### src/rtl/temp_dt_frontend.sv
// temp_dt_frontend
//   Front-end ahead of the fuzzy evaluation core. It accepts signed temperature
//   samples T and emits (T, dT) pairs over a valid/ready handshake. dT is either
//   passed through from in_dt_i or derived as the per-sample slope over the last
//   N = 2^AVG_LOG2 samples. The history is updated in both modes, so switching
//   modes does not produce a dT spike.
// Ports
//   clk, rst_n          clock, async active-low reset
//   init_i              reseed request; the next accepted sample seeds the history
//   dt_mode_i           1 = internal slope, 0 = pass in_dt_i through
//   in_valid_i/in_ready_o, in_t_i, in_dt_i     input sample handshake
//   out_valid_o/out_ready_i, out_t_o, out_dt_o output pair handshake
//   primed_o            history holds valid samples (RUN state)
module temp_dt_frontend #(
  parameter int AVG_LOG2 = 2
) (
  input  logic       clk,
  input  logic       rst_n,
  input  logic       init_i,
  input  logic       dt_mode_i,
  input  logic       in_valid_i,
  output logic       in_ready_o,
  input  logic [7:0] in_t_i,
  input  logic [7:0] in_dt_i,
  output logic       out_valid_o,
  input  logic       out_ready_i,
  output logic [7:0] out_t_o,
  output logic [7:0] out_dt_o,
  output logic       primed_o
);
  localparam int N    = 1 << AVG_LOG2;
  // AVG_LOG2 = 0 still needs a 1-bit pointer; it is held at 0 in that case.
  localparam int WP_W = (AVG_LOG2 == 0) ? 1 : AVG_LOG2;

  typedef enum logic {EMPTY = 1'b0, RUN = 1'b1} state_e;

  state_e            state_q;
  logic [N-1:0][7:0] hist_q;
  logic [WP_W-1:0]   wp_q, wp_d;
  logic              out_valid_q;
  logic [7:0]        out_t_q, out_dt_q;

  logic              accept, seed;
  logic [7:0]        old_t, dt_run, dt_int;
  logic signed [8:0] diff, sh;

  assign in_ready_o  = !out_valid_q || out_ready_i;
  assign accept      = in_valid_i && in_ready_o;
  // init wins over the RUN path: a coincident sample becomes the seed.
  assign seed        = (state_q == EMPTY) || init_i;
  assign out_valid_o = out_valid_q;
  assign out_t_o     = out_t_q;
  assign out_dt_o    = out_dt_q;
  assign primed_o    = (state_q == RUN);

  always_comb begin
    old_t  = hist_q[wp_q];
    // 9-bit signed difference cannot overflow for 8-bit signed operands.
    diff   = $signed({in_t_i[7], in_t_i}) - $signed({old_t[7], old_t});
    sh     = diff >>> AVG_LOG2;
    // Only reachable for AVG_LOG2 = 0; wider windows always fit in 8 bits.
    if (sh > 9'sd127)       dt_run = 8'h7F;
    else if (sh < -9'sd128) dt_run = 8'h80;
    else                    dt_run = sh[7:0];
    dt_int = seed ? 8'h00 : dt_run;
    wp_d   = (AVG_LOG2 == 0) ? '0 : wp_q + 1'b1;
  end

  always_ff @(posedge clk or negedge rst_n) begin
    if (!rst_n) begin
      state_q     <= EMPTY;
      hist_q      <= '0;
      wp_q        <= '0;
      out_valid_q <= 1'b0;
      out_t_q     <= '0;
      out_dt_q    <= '0;
    end else begin
      if (accept) begin
        if (seed) begin
          // Fill every entry so the first slopes after seeding are flat.
          for (int i = 0; i < N; i++) hist_q[i] <= in_t_i;
        end else begin
          hist_q[wp_q] <= in_t_i;
          wp_q         <= wp_d;
        end
        out_valid_q <= 1'b1;
        out_t_q     <= in_t_i;
        out_dt_q    <= dt_mode_i ? dt_int : in_dt_i;
      end else if (out_ready_i) begin
        out_valid_q <= 1'b0;
      end

      if (init_i)      state_q <= EMPTY;
      else if (accept) state_q <= RUN;
    end
  end
endmodule

### config.mk
export PLATFORM = asap7
export DESIGN_NAME = temp_dt_frontend
export DESIGN_NICKNAME = d
export VERILOG_FILES = /design/src/rtl/temp_dt_frontend.sv
export SDC_FILE = /design/constraint.sdc
export NUM_CORES = 1
export LEC_CHECK = 0
export BUFFER_PORTS_ARGS = -buffer_cell BUFx4_ASAP7_75t_R
export CORE_MARGIN = 2
export CORE_UTILIZATION = 45
export CORNER = TC
export DETAILED_ROUTE_END_ITERATION = 12
export PLACE_DENSITY = 0.64
export SETUP_SLACK_MARGIN = 2.0
export SLEW_MARGIN = 20
export SYNTH_ARGS = -nofsm -noshare
export SYNTH_HDL_FRONTEND = slang
export SYNTH_SLANG_ARGS = --single-unit
### constraint.sdc
# times in ps, capacitances in fF
create_clock -name clk -period 430 [get_ports clk]
set_clock_uncertainty 5 [all_clocks]
set_input_delay 21.5 -clock clk [delete_from_list [all_inputs] [get_ports clk]]
set_output_delay 21.5 -clock clk [all_outputs]
set_load 5 [all_outputs]
### asap7_excerpts/config.mk
# From asap7/config.mk (excerpt)
# A value set with ?= is a default, which the design's own settings replace.
export DONT_USE_CELLS          = *x1p*_ASAP7* *xp*_ASAP7*
export DONT_USE_CELLS          += SDF* ICG*
export IO_PLACER_H             ?= M4
export IO_PLACER_V             ?= M5
export MIN_ROUTING_LAYER       ?= M2
export MIN_CLK_ROUTING_LAYER   ?= M4
export MAX_ROUTING_LAYER       ?= M7
### asap7_excerpts/tech.lef
# From asap7/lef/asap7_tech_1x_201209.lef (excerpt)
LAYER M2
  TYPE ROUTING ;
  DIRECTION HORIZONTAL ;
  WIDTH 0.018 ;
  PITCH 0.045 0.036 ;
END M2
LAYER M3
  TYPE ROUTING ;
  DIRECTION VERTICAL ;
  PITCH 0.036 ;
  WIDTH 0.018 ;
END M3
LAYER M4
  TYPE ROUTING ;
  DIRECTION HORIZONTAL ;
  PITCH 0.048 ;
  WIDTH 0.024 ;
END M4
LAYER M5
  TYPE ROUTING ;
  DIRECTION VERTICAL ;
  PITCH 0.048 ;
  WIDTH 0.024 ;
END M5
LAYER M6
  TYPE ROUTING ;
  DIRECTION HORIZONTAL ;
  PITCH 0.064 ;
  WIDTH 0.032 ;
END M6
LAYER M7
  TYPE ROUTING ;
  DIRECTION VERTICAL ;
  PITCH 0.064 ;
  WIDTH 0.032 ;
  TYPE ROUTING ;
  DIRECTION VERTICAL ;
END M7
# From asap7/lef/asap7sc7p5t_28_R_1x_220121a.lef (excerpt)
SITE asap7sc7p5t
  CLASS CORE ;
  SIZE 0.054 BY 0.270 ;
END asap7sc7p5t
### asap7_excerpts/setRC.tcl
# From asap7/setRC.tcl (excerpt)
# kohm/um and fF/um, for estimates until the routed wires are extracted.
set_layer_rc -layer M2 -resistance 4.62311E-02 -capacitance 1.84542E-01
set_layer_rc -layer M3 -resistance 3.63251E-02 -capacitance 1.53955E-01
set_layer_rc -layer M4 -resistance 2.03083E-02 -capacitance 1.89434E-01
set_layer_rc -layer M5 -resistance 1.93005E-02 -capacitance 1.71593E-01
set_layer_rc -layer M6 -resistance 1.18619E-02 -capacitance 1.76146E-01
set_layer_rc -layer M7 -resistance 1.25311E-02 -capacitance 1.47030E-01
set_wire_rc -signal -resistance 3.23151E-02 -capacitance 1.73323E-01
set_wire_rc -clock -resistance 5.13971E-02 -capacitance 1.44549E-01
### asap7_excerpts/cells.lib
/* Parts of the Liberty data used for synthesis and timing (excerpt, values as in the source).
   Cells: for some kinds of gate, the type with the most instances after synthesis of the first run.
   It also covers part of the worst setup path after synthesis of the first run. Delay tables are
   given for some arcs of that path. Of an arc's conditions, only those that set its delay on the
   path are kept. Further tables are examples, with their first few index points only. All files
   have the units and conditions of the first. Everything else is left out. */
/* asap7/lib/NLDM/asap7sc7p5t_AO_RVT_TT_nldm_211120.lib.gz */
library (asap7sc7p5t_AO_RVT_TT_nldm_211120) {
  delay_model : table_lookup;
  capacitive_load_unit (1,ff);
  leakage_power_unit : "1pW";
  time_unit : "1ps";
  voltage_unit : "1V";
  input_threshold_pct_fall : 50;
  input_threshold_pct_rise : 50;
  nom_temperature : 25;
  nom_voltage : 0.7;
  output_threshold_pct_fall : 50;
  output_threshold_pct_rise : 50;
  slew_lower_threshold_pct_fall : 10;
  slew_lower_threshold_pct_rise : 10;
  slew_upper_threshold_pct_fall : 90;
  slew_upper_threshold_pct_rise : 90;
  operating_conditions (PVT_0P7V_25C) {
    process : 1;
    temperature : 25;
    voltage : 0.7;
  }
  lu_table_template (delay_template_7x7_x1) {
    variable_1 : input_net_transition;
    variable_2 : total_output_net_capacitance;
  }
  cell (AO21x1_ASAP7_75t_R) {
    area : 0.08748;
    leakage_power () {
      value : 121.333;
    }
    pin (Y) {
      direction : output;
      function : "(A1 * A2) + (B)";
    }
    pin (A1) {
      direction : input;
      capacitance : 0.556025;
    }
    pin (A2) {
      direction : input;
      capacitance : 0.57002;
    }
    pin (B) {
      direction : input;
      capacitance : 0.570737;
    }
  }
  cell (AOI21x1_ASAP7_75t_R) {
    area : 0.11664;
    pin (Y) {
      direction : output;
      function : "(!A1 * !B) + (!A2 * !B)";
      timing () {
        related_pin : "A2";
        timing_sense : negative_unate;
        timing_type : combinational;
        cell_rise (delay_template_7x7_x1) {
          index_1 ("5, 10, 20, 40, 80, 160, 320");
          index_2 ("0.36, 0.72, 1.44, 2.88, 5.76, 11.52, 23.04");
          values ( \
            "8.81627, 10.2534, 13.0825, 18.6841, 29.846, 52.1161, 96.6249", \
            "10.205, 11.6247, 14.4887, 20.0967, 31.2791, 53.5571, 98.0454", \
            "12.4691, 14.1163, 17.1697, 22.8172, 33.9947, 56.2696, 100.784", \
            "15.6743, 17.6764, 21.3561, 27.8388, 39.3208, 61.6117, 106.311", \
            "20.0445, 22.7222, 27.3163, 35.4464, 48.9634, 72.4076, 117.14", \
            "26.1347, 29.6034, 35.6474, 46.218, 63.007, 91.2883, 138.723", \
            "35.3782, 39.8761, 47.9934, 61.3944, 83.2175, 118.549, 175.997" \
          );
        }
      }
    }
    pin (A1) {
      direction : input;
      capacitance : 1.11252;
    }
    pin (A2) {
      direction : input;
      capacitance : 0.963289;
    }
    pin (B) {
      direction : input;
      capacitance : 1.13437;
    }
  }
}
/* asap7/lib/NLDM/asap7sc7p5t_INVBUF_RVT_TT_nldm_220122.lib.gz */
library (asap7sc7p5t_INVBUF_RVT_TT_nldm_211120) {
  lu_table_template (delay_template_7x7_x1) {
    variable_1 : input_net_transition;
    variable_2 : total_output_net_capacitance;
  }
  cell (BUFx6f_ASAP7_75t_R) {
    area : 0.1458;
    pin (Y) {
      direction : output;
      function : "A";
      timing () {
        related_pin : "A";
        timing_sense : positive_unate;
        timing_type : combinational;
        cell_fall (delay_template_7x7_x1) {
          index_1 ("5, 10, 20, 40, 80, 160, 320");
          index_2 ("2.88, 5.76, 11.52, 23.04, 46.08, 92.16, 184.32");
          values ( \
            "15.8558, 18.1043, 21.8641, 28.5753, 41.4033, 66.7055, 117.228", \
            "17.6858, 19.9362, 23.7036, 30.4251, 43.2495, 68.5685, 119.083", \
            "21.2604, 23.4789, 27.2467, 33.9522, 46.7578, 72.028, 122.543", \
            "27.2737, 29.6023, 33.501, 40.2615, 53.0502, 78.4474, 128.971", \
            "35.5785, 38.1133, 42.1747, 49.1103, 61.9839, 87.2891, 137.748", \
            "46.8189, 49.6562, 54.0969, 61.3466, 74.2953, 99.6163, 150.213", \
            "62.2754, 65.5446, 70.569, 78.3292, 91.6669, 116.761, 167" \
          );
        }
      }
    }
    pin (A) {
      direction : input;
      capacitance : 1.20287;
    }
  }
  cell (INVx1_ASAP7_75t_R) {
    area : 0.04374;
    leakage_power () {
      value : 51.1588;
    }
    pin (Y) {
      direction : output;
      function : "!A";
    }
    pin (A) {
      direction : input;
      capacitance : 0.619928;
    }
  }
}
/* asap7/lib/NLDM/asap7sc7p5t_SEQ_RVT_TT_nldm_220123.lib */
library (asap7sc7p5t_SEQ_RVT_TT_nldm_220123) {
  power_lut_template (passive_power_template_7x1) {
    variable_1 : input_transition_time;
  }
  cell (DFFASRHQNx1_ASAP7_75t_R) {
    area : 0.37908;
    leakage_power () {
      value : 288.555;
    }
    pin (QN) {
      direction : output;
      function : "IQN";
    }
    pin (CLK) {
      direction : input;
      capacitance : 0.462899;
      internal_power () {
        when : "(!D * !RESETN * !SETN * !QN)";
        rise_power (passive_power_template_7x1) {
          index_1 ("5, 10, 20");
          values ( \
            "0.267014, 0.264108, 0.259228" \
          );
        }
      }
    }
    pin (D) {
      direction : input;
      capacitance : 0.561679;
    }
    pin (RESETN) {
      direction : input;
      capacitance : 0.73979;
    }
    pin (SETN) {
      direction : input;
      capacitance : 1.07945;
    }
    ff (IQN,IQNN) {
      clear : "!SETN";
      clocked_on : "CLK";
      next_state : "!D";
      preset : "!RESETN";
    }
  }
}
/* asap7/lib/NLDM/asap7sc7p5t_SIMPLE_RVT_TT_nldm_211120.lib.gz */
library (asap7sc7p5t_SIMPLE_RVT_TT_nldm_211120) {
  lu_table_template (delay_template_7x7_x1) {
    variable_1 : input_net_transition;
    variable_2 : total_output_net_capacitance;
  }
  cell (MAJx2_ASAP7_75t_R) {
    area : 0.13122;
    pin (Y) {
      direction : output;
      function : "(A * B) + (A * C) + (B * C)";
      timing () {
        related_pin : "C";
        timing_sense : positive_unate;
        timing_type : combinational;
        when : "(A * !B)";
        cell_rise (delay_template_7x7_x1) {
          index_1 ("5, 10, 20, 40, 80, 160, 320");
          index_2 ("1.44, 2.88, 5.76, 11.52, 23.04, 46.08, 92.16");
          values ( \
            "22.9437, 26.6765, 33.106, 44.9311, 67.9225, 113.582, 204.757", \
            "24.3646, 28.1007, 34.5283, 46.3576, 69.3448, 115.006, 206.182", \
            "26.8897, 30.6036, 37.0249, 48.8453, 71.8371, 117.537, 208.707", \
            "31.1481, 34.9184, 41.3826, 53.2347, 76.2243, 121.9, 213.066", \
            "37.4861, 41.3613, 47.9161, 59.87, 82.9479, 128.662, 219.829", \
            "46.2544, 50.3454, 57.1194, 69.1703, 92.2854, 138.115, 229.366", \
            "57.2679, 61.8176, 69.0016, 81.2932, 104.368, 150.214, 241.367" \
          );
        }
      }
    }
    pin (A) {
      direction : input;
      capacitance : 0.597618;
    }
    pin (B) {
      direction : input;
      capacitance : 1.12771;
    }
    pin (C) {
      direction : input;
      capacitance : 0.95901;
    }
  }
}
; ---- After elaboration in Yosys (flattened, before gate mapping)
; Cells that the tools add are included.
[word_totals]
wordCells = 39
input_bits = 22
out_inout_bits = 19
ff_bits = 52
[op_classes]
reduce_logical = 8
magnitude_cmp = 4
muxes = 14
bitwise_logic = 2
add_sub_neg = 2
[ops]
columns = operator, n
row1 = 8-bit two-way mux, 6
row2 = 32-bit bitwise mux, 1
row3 = 32-bit two-way mux, 1
row4 = 8-bit binary-select mux with 2-bit select, 1
row5 = 8-bit demux with 2-bit select, 1
row6 = 8-bit by 8-bit subtractor with 9-bit output, 1
row7 = "7-bit by 8-bit > comparator with 1-bit output, second input constant", 1
row8 = "7-bit by 8-bit less-than comparator with 1-bit output, second input constant", 1
row9 = 1-bit two-way mux, 4
row10 = 2-bit nonzero test, 2
row11 = "2-bit by 3-bit less-than comparator with 1-bit output, second input constant", 1
row12 = "2-bit by 1-bit adder with 2-bit output, second input constant", 1
row13 = "2-bit by 1-bit >= comparator with 1-bit output, second input constant", 1
row14 = 1-bit logical AND, 2
row15 = 1-bit logical OR, 2
row16 = 1-bit inverter, 2
row17 = 2-bit AND reduction, 1
row18 = 1-bit zero test, 1

; ---- Logic depth before layout (Yosys ltp)
; Gate-level depths: netlist of the first run.
[logic_depth]
ltp_word = 8
ltp_mapped = 13
depth_no_buf = 11

; ---- Worst setup path before layout of the first run
; No wires, ideal clock.
[synth_path]
kind = register -> register
start = reg wp_q[0]
end = reg out_dt_q[6] (netlist: out_dt_o[6])
required_time_ps = 400.7
setup_time_ps = 24.3
arrival_time_ps = 386.7
synth_period_minus_slack_ps = 416.0
stages_incl_launch_ff = 13
n_path_buf = 2
setup_slack_ps = 14.0
path_cell_list = DFFASRHQNx1 > BUFx12f > BUFx6f > AND2x2 > OA33x2 > AO21x2 > AO32x2 > AOI21x1 > MAJx2 > FAx1 > OR3x1 > OA211x2 > AOI21x1
[synth_via]
elab_chain_len = 8
elab_cells_between_ends = 9
classes_between = 1 x add/sub / 2 x order compare / 6 x mux
[synth_rtl]
columns = item, line
row1 = "start, declared", 39  ; logic [WP_W-1:0] wp_q, wp_d;
row2 = "start signal, assigned", 84  ; wp_q <= wp_d;
row3 = 8-bit binary-select mux with 2-bit select *, 57  ; old_t = hist_q[wp_q];
row4 = 8-bit two-way mux (implied by the code) *, 57
row5 = 8-bit by 8-bit subtractor with 9-bit output *, 59  ; diff = $signed({in_t_i[7], in_t_i}) - $signed({old_t[7], old_t});
row6 = 7-bit by 8-bit less-than comparator with 1-bit output, 63  ; else if (sh < -9'sd128) dt_run = 8'h80;
row7 = 8-bit two-way mux, 63
row8 = 8-bit two-way mux *, 62  ; if (sh > 9'sd127) dt_run = 8'h7F;
row9 = 8-bit two-way mux *, 65  ; dt_int = seed ? 8'h00 : dt_run;
row10 = 8-bit two-way mux *, 88  ; out_dt_q <= dt_mode_i ? dt_int : in_dt_i;
row11 = "end signal, assigned", 88
row12 = "end, declared", 41  ; logic [7:0] out_t_q, out_dt_q;
; Every way passes the cells marked *; elsewhere a longest branch is shown, timed or not. The select of a mux whose other input is x is not followed.
; A chain may end at the register's enable or synchronous reset.

; ---- Worst setup path after layout of the first run
[layout_path]
start = reg wp_q[0]
end = reg out_dt_q[7] (netlist: out_dt_o[7])
; The elaborated chain is that of the path after synthesis.

; ---- The excerpt's cells in the synthesized netlist of the first run
[synth_cell_usage]
columns = cell_type, n, total_area_um2
row1 = DFFASRHQNx1, 52, 19.712
row2 = AO21x1, 46, 4.024
row3 = INVx1, 36, 1.575
row4 = AOI21x1, 7, 0.816
row5 = MAJx2, 4, 0.525
row6 = BUFx6f, 1, 0.146
row7 = types not in the excerpt (27), 160, 16.869
row8 = all cells, 306, 43.667

; ---- Cell delays on the worst setup path before layout of the first run
; No wires, ideal clock.
[synth_launch]
kind = register -> register
launch_clock_arrival_ps = 0.0
[synth_path_arcs]
columns = cell_type, arc, edges, input_slew_ps, fanout, load_fF, cell_delay_ps, t_out_ps
row1 = DFFASRHQNx1, CLK -> QN, rise -> fall, 0.0, 1, 2.34, 62.1, 62.1
row2 = BUFx12f, A -> Y, fall -> fall, 34.3, 10, 9.56, 27.5, 89.6
row3 = BUFx6f, A -> Y, fall -> fall, 11.8, 10, 6.97, 21.4, 110.9
row4 = AND2x2, B -> Y, fall -> fall, 12.6, 1, 0.54, 19.7, 130.6
row5 = OA33x2, A3 -> Y, fall -> fall, 7.6, 1, 0.55, 37.5, 168.2
row6 = AO21x2, A1 -> Y, fall -> fall, 13.7, 3, 2.34, 29.1, 197.3
row7 = AO32x2, A2 -> Y, fall -> fall, 14.4, 4, 3.63, 43.3, 240.6
row8 = AOI21x1, A2 -> Y, fall -> rise, 22.1, 2, 1.44, 17.6, 258.2
row9 = MAJx2, C -> Y, rise -> rise, 21.4, 1, 2.00, 28.6, 286.8
row10 = FAx1, B -> CON, rise -> fall, 15.1, 1, 0.59, 18.1, 304.9
row11 = OR3x1, A -> Y, fall -> fall, 21.9, 2, 0.79, 30.5, 335.5
row12 = OA211x2, C -> Y, fall -> fall, 12.8, 1, 1.13, 38.7, 374.2
row13 = AOI21x1, B -> Y, fall -> rise, 14.5, 1, 0.56, 12.5, 386.7
[synth_path_end]
arrival_time_ps = 386.7
required_time_ps = 400.7
setup_slack_ps = 14.0

==> results.json, run 1 <==
{
  "portBuffers": 40,
  "clock_tree_from_tritoncts": "built",
  "multi_input_area_um2": 20.6,
  "seq_area_um2": 19.7,
  "crit_chain": "BUFx6f -> AND2x4 -> AO211x2 -> NAND2x2 -> XNOR2x2 -> AO32x2 -> AOI21x1 -> MAJx2 -> FAx1 -> OR3x1 -> OA211x2 -> AOI21x1",
  "worst_setup_hold_path_clk_slew_ps": 53,
  "row_count": 35,
  "first_global_vias": 2783,
  "final_core_utilization_pct": 60.5,
  "cp.arrival_ps": 461,
  "grt_first_pass_wirelength_um": 1440,
  "synthArstFlopShare_pct": 100,
  "drive_above_1_share_pct": 38.8,
  "synth.area.top_cells": "DFFASRHQNx1_ASAP7_75t_R, AO21x1_ASAP7_75t_R, NOR2x1_ASAP7_75t_R, NAND2x1_ASAP7_75t_R, INVx1_ASAP7_75t_R",
  "gp_routability_congestion": 0.559,
  "vdd_ir_drop_max_uv": 3520,
  "cell_type_with_the_largest_total_area_after_synthesis": "DFFASRHQNx1_ASAP7_75t_R",
  "synth_top_cell_area_share_pct": 45.1,
  "hold_path_startpoint": "in_dt_i[3]",
  "reported_max_cap_violation_count": 0,
  "cp-start-kind": "flop",
  "clkSinkCount": 52,
  "worst_setup_path_startpoint": "wp_q[0]$_DFFE_PN0P_",
  "grt_usage_pct": 5.68,
  "setup-violations-final": 0,
  "worst_path_max_delay_cell": "DFFASRHQNx1_ASAP7_75t_R",
  "critPathMaxStageDelay_ps": 76,
  "finalHoldViolCount": 0,
  "crit_top_cell": "AOI21x1_ASAP7_75t_R",
  "ys_seq_area_share_pct": 45.1,
  "maximum_number_of_pins_on_one_net_before_global_route_repair": 53,
  "die-area_um2": 192,
  "drtPass1Iterations": 3,
  "min_path_type": "primary input to flop",
  "cp-end-kind": "flop",
  "initial_utilization_pct": 47.3,
  "synth_warnings": 1,
  "layout.nets": 460,
  "postRouteAntennaNets": 0,
  "syn-instance-count": 306,
  "synth_top_flop_cell": "DFFASRHQNx1_ASAP7_75t_R",
  "worst_skew_pair.late_latency_ps": 62,
  "leakage_nw": 37.0,
  "tightest_slew_ps": 155,
  "io-pin-count": 41,
  "number_of_antenna_diodes": 0,
  "fillCellCount": 520,
  "syn_to_final_growth_pct": 28.0,
  "beginning_of_the_worst_register_to_register_path": "wp_q[0]$_DFFE_PN0P_",
  "place_hpwl_um": 618,
  "placeableCoreArea_um2": 92.4,
  "power.density_nw_per_um2": 10000,
  "cts.root.buffer_cell": "BUFx2_ASAP7_75t_R",
  "setup_repair_after_global_routing_missed_its_margin": "yes",
  "slew_viol_final": 0,
  "cts_made_buffers": 5,
  "outcome": "finished clean",
  "drcViolationCount": 0,
  "floorplan.die.height_um": 13.9,
  "min_period_over_period_pct": 97.2,
  "drt-vias-per-instance": 6.05,
  "grt_overflow": 0,
  "routed_wl_um": 900,
  "period_minus_slack_ps": 418,
  "ys_types": 33,
  "wl_per_cell_um": 1.77,
  "first_iter_violations": 55,
  "relSlewSlack_pct": 51.7,
  "timing.fmax_ghz": 2.39,
  "synth.cell_area_um2": 43.7,
  "required_ps": 473,
  "htreeDepth": 2,
  "avg_inst_size_synth_um2": 0.143,
  "vias": 3075,
  "ys_seq_elements": 52,
  "worstSetupPathType": "flop to flop",
  "dieWidth_um": 13.9,
  "clk_path_buf_depth": 2,
  "critical_path_fanouts_max": 8,
  "total_power_mw": 0.560
}
[routing by layer]
| layer | wire [µm] | share of wire [%] | up-vias | GRT usage (%) |
|---|---|---|---|---|
| M7 | 0 | 0 | - | 0 |
| M6 | 0 | 0 | 0 | 0 |
| M5 | 31 | 3.4 | 0 | 1.50 |
| M4 | 61 | 6.8 | 29 | 1.36 |
| M3 | 442 | 49 | 133 | 11.6 |
| M2 | 364 | 40 | 1705 | 13.2 |
| M1 | - | - | 1208 | - |
[sequential cells by signal (all words and copies together) (netlist names)]
name and count:
out_dt_o 8, hist_q 32, wp_q 2, out_valid_o 1, out_t_o 8, primed_o 1
[synth_stat cells (2+ instances only)]
| cell | number |
|---|---|
| NOR2x1_ASAP7_75t_R | 27 |
| AND2x2_ASAP7_75t_R | 17 |
| BUFx12f_ASAP7_75t_R | 2 |
| AO21x1_ASAP7_75t_R | 46 |
| XOR2x2_ASAP7_75t_R | 3 |
| OR3x1_ASAP7_75t_R | 3 |
| AO221x1_ASAP7_75t_R | 3 |
| BUFx2_ASAP7_75t_R | 15 |
| NOR3x1_ASAP7_75t_R | 2 |
| MAJx2_ASAP7_75t_R | 4 |
| OAI21x1_ASAP7_75t_R | 3 |
| DFFASRHQNx1_ASAP7_75t_R | 52 |
| INVx1_ASAP7_75t_R | 36 |
| AND3x1_ASAP7_75t_R | 12 |
| AO211x2_ASAP7_75t_R | 4 |
| OR2x2_ASAP7_75t_R | 8 |
| XNOR2x2_ASAP7_75t_R | 6 |
| OA21x2_ASAP7_75t_R | 12 |
| AOI21x1_ASAP7_75t_R | 7 |
| NAND2x1_ASAP7_75t_R | 22 |
| OA211x2_ASAP7_75t_R | 10 |
[where the power goes]
group / total (mW) / internal (mW) / switching (mW)
sequential: 0.168 / 0.151 / 0.0175
clock: 0.0699 / 0.0172 / 0.0527
combinational: 0.322 / 0.171 / 0.151
[final timing paths]
path	end	slack (ps)	cells past startpoint
max	out_dt_o[7]$_DFFE_PN0P_	12	12
min	out_dt_o[3]$_DFFE_PN0P_	3	4
max reg2reg	out_dt_o[7]$_DFFE_PN0P_	12	12
min reg2reg	out_dt_o[6]$_DFFE_PN0P_	50	1
max in group asynchronous	out_t_o[2]$_DFFE_PN0P_	300	7
min in group asynchronous	hist_q[27]$_DFFE_PN0P_	16	5
[through the flow]
stage | instance area, µm² | TNS [ps] | hold slack [ps] | worst slack, ps | instances
after global routing | 55.9 | -2.09 | 0.554 | -1.40 | 508
after detailed placement | 50.8 | -7.10 | 36.0 | -4.28 | 454
final | 55.9 | 0 | 3.32 | 11.9 | 508
after global placement | 50.8 | 0 | 35.7 | 3.76 | 454
after floorplan | 45.9 | 0 | -4.66 | 14.0 | 357
after CTS | 54.0 | 0 | 0.00430 | 3.13 | 494
[worst max-delay path, delay by kind of cell (launching register included)]
kind | cells | cell delay [ps]
compound gates | 5 | 139
simple gates | 3 | 70
flops | 1 | 76
fa+ha+maj | 2 | 46
xor+xnor | 1 | 35
buf+inv | 1 | 31
[final cells by class]
class,count,area share [%]
tap,70,3.65
multi-input combinational,198,36.9
clock inverter,3,0.965
timing repair buffer,91,15.4
sequential,52,35.3
inverter,37,3.08
tie,52,4.07
clock buffer,5,0.652
[cell usage in the layout, fill, tap and decap left out, types with 8 or more instances in the layout]
cell type / synthesis / final
INVx1_ASAP7_75t_R: 36 / 36
BUFx3_ASAP7_75t_R: 0 / 13
BUFx4_ASAP7_75t_R: 0 / 40
OR2x2_ASAP7_75t_R: 8 / 8
NAND2x1_ASAP7_75t_R: 22 / 21
TIEHIx1_ASAP7_75t_R: 1 / 52
BUFx2_ASAP7_75t_R: 15 / 38
NOR2x1_ASAP7_75t_R: 27 / 27
OA21x2_ASAP7_75t_R: 12 / 12
AO21x1_ASAP7_75t_R: 46 / 46
AND2x2_ASAP7_75t_R: 17 / 15
AND3x1_ASAP7_75t_R: 12 / 12
DFFASRHQNx1_ASAP7_75t_R: 52 / 52
OA211x2_ASAP7_75t_R: 10 / 10
[cell families after synthesis]
family	count (synthesis)	share of synthesized area, %
adders and majority gates	5	1.67
xor gates and xnor gates	10	3.71
DFF	52	45.1
AOI/OAI and AO/OA	91	22.6
and+or+nand+nor	92	18.9
other	1	0.100
buffers and inverters	55	7.88
[what timing repair did]
item	4_1_cts	5_1_grt
endpoints found under the setup margin	2	3
pin swaps	0	11
gates cloned	1	0
hold endpoints to repair	100	17
hold buffers	29	4
setup buffers	2	8
resized for setup	1	8
No activity file was read; power rests on OpenSTA's default activity.
==> inputs of run 2 (changes only) <==
- CORE_UTILIZATION: 45 -> 51
- PLACE_DENSITY: 0.64 -> 0.71
==> results.json, run 2 (synthesis gave the netlist of run 1 again) <==
{
  "clkSinkCount": 52,
  "io-pin-count": 41,
  "rrSetupSlack_ps": 7,
  "floorplan.die.height_um": 13.3,
  "setup_tns_ps": 0,
  "cp-end-kind": "flop",
  "total_power_mw": 0.541,
  "routed-wl-m3_um": 439,
  "dieWidth_um": 13.3,
  "first_iter_violations": 90,
  "clock_tree_from_tritoncts": "built",
  "maximum_number_of_pins_on_one_net_before_global_route_repair": 53,
  "m4RoutedLength_um": 72,
  "largest_register_ffs": 32,
  "syn_to_final_growth_pct": 24.6,
  "hold_slack_final_ps": 3.79,
  "clk_path_buf_depth": 2,
  "grt_usage_pct": 6.10,
  "timing.fmax_ghz": 2.36,
  "die-area_um2": 176,
  "grt_overflow": 0,
  "cts_made_buffers": 5,
  "final_design_instance_area_without_fill_um2": 54.4,
  "timing.final.ws_setup_ps": 6.76,
  "final_core_utilization_pct": 66.5,
  "critical_path_fanouts_max": 6,
  "relSlewSlack_pct": 26.5,
  "setup-violations-final": 0,
  "grt_util_m3_pct": 12.1,
  "cp.arrival_ps": 459,
  "outcome": "finished clean",
  "wl_m2_um": 363,
  "cts.root.buffer_cell": "BUFx2_ASAP7_75t_R",
  "leakage_nw": 35.4,
  "global_route.peak_usage_layer": "M2",
  "gp_routability_congestion": 0.555,
  "postRouteAntennaNets": 0,
  "min_path_type": "primary input to flop",
  "row_count": 33,
  "first_global_vias": 2814,
  "slew_viol_final": 0,
  "period_minus_slack_ps": 423,
  "drive_above_1_share_pct": 37.8,
  "layoutNonFillerInstCount": 497,
  "dpl_worst_slack_ps": 11.2,
  "power.density_nw_per_um2": 9940,
  "wl_per_cell_um": 1.81,
  "post_dp_cell_area_um2": 50.8,
  "vias": 3129,
  "grt_first_pass_wirelength_um": 1440,
  "worst_skew_pair.late_latency_ps": 61,
  "worst_setup_hold_path_clk_slew_ps": 52,
  "placeableCoreArea_um2": 81.8,
  "drcViolationCount": 0,
  "required_ps": 466,
  "place_hpwl_um": 634,
  "grt.m4_usage_pct": 1.71,
  "htreeDepth": 2,
  "reported_max_cap_violation_count": 0,
  "finalHoldViolCount": 0,
  "portBuffers": 40,
  "setup_repair_after_global_routing_missed_its_margin": "yes",
  "m2_usage_pct": 14.5,
  "initial_utilization_pct": 53.4,
  "highest_count_cells_in_the_layout_ignoring_fill_and_taps": "DFFASRHQNx1_ASAP7_75t_R, TIEHIx1_ASAP7_75t_R, AO21x1_ASAP7_75t_R",
  "number_of_antenna_diodes": 0,
  "drt-vias-per-instance": 6.30,
  "vdd_ir_drop_max_uv": 3270,
  "drtPass1Iterations": 3,
  "registers.top_by_ff_count": "hist_q",
  "min_period_over_period_pct": 98.4,
  "cp-start-kind": "flop",
  "tightest_slew_ps": 235,
  "routed_wl_um": 898,
  "placed_cells_incl_taps": 452,
  "layout.nets": 453,
  "worstSetupPathType": "flop to flop"
}
run 2: changes by cell type in the layout (fill, tap and decap cells not counted), sizes merged:
cell	previous run	this run
BUF	96	89
CKINVDC	1	0
INV	39	40
run 2: final cells by class:
cell class,count,area [µm²]
Clock buffer,5,0.365
Multi-Input combinational cell,198,20.6
Inverter,37,1.68
Clock inverter,3,0.277
Fill cell,446,27.4
Sequential cell,52,19.7
Tap cell,66,1.92
Timing Repair Buffer,84,7.55
Tie cell,52,2.27
run 2: metal layers:
layer	part of all wire, %	up-vias
M7	0	-
M6	0	0
M5	2.6	0
M4	8.0	27
M3	49	160
M2	40	1748
M1	-	1194
run 2: critical path, stage by stage, from the launching register on:
cell and delay [ps]:
DFFASRHQNx1_ASAP7_75t_R 82, BUFx6f_ASAP7_75t_R 31, AND2x4_ASAP7_75t_R 20, AO211x2_ASAP7_75t_R 28, NAND2x2_ASAP7_75t_R 16, XNOR2x2_ASAP7_75t_R 35
AO32x2_ASAP7_75t_R 40, AOI21x1_ASAP7_75t_R 16, MAJx2_ASAP7_75t_R 28, FAx1_ASAP7_75t_R 16, OR3x1_ASAP7_75t_R 32, OA211x2_ASAP7_75t_R 37
AOI21x1_ASAP7_75t_R 13
run 2: timing repair:
item	4_1_cts	5_1_grt
setup endpoints to repair	0	2
hold buffers	29	3
setup buffers	0	4
resized for setup	0	5
endpoints found under the hold margin	100	8
run 2: where the power goes:
part           internal (mW)  switching [mW]
sequential             0.151          0.0183
clock                 0.0160          0.0498
combinational          0.158           0.148
run 2: final timing paths:
path,startpoint,end,cells past startpoint
worst min-delay path,dt_mode_i,out_dt_o[6]$_DFFE_PN0P_,4
worst max-delay path,wp_q[0]$_DFFE_PN0P_,out_dt_o[7]$_DFFE_PN0P_,12
max in group asynchronous,rst_n,hist_q[23]$_DFFE_PN0P_,3
min in group asynchronous,rst_n,hist_q[26]$_DFFE_PN0P_,3
worst max register to register,wp_q[0]$_DFFE_PN0P_,out_dt_o[7]$_DFFE_PN0P_,12
worst min register to register,out_dt_o[6]$_DFFE_PN0P_,out_dt_o[6]$_DFFE_PN0P_,1
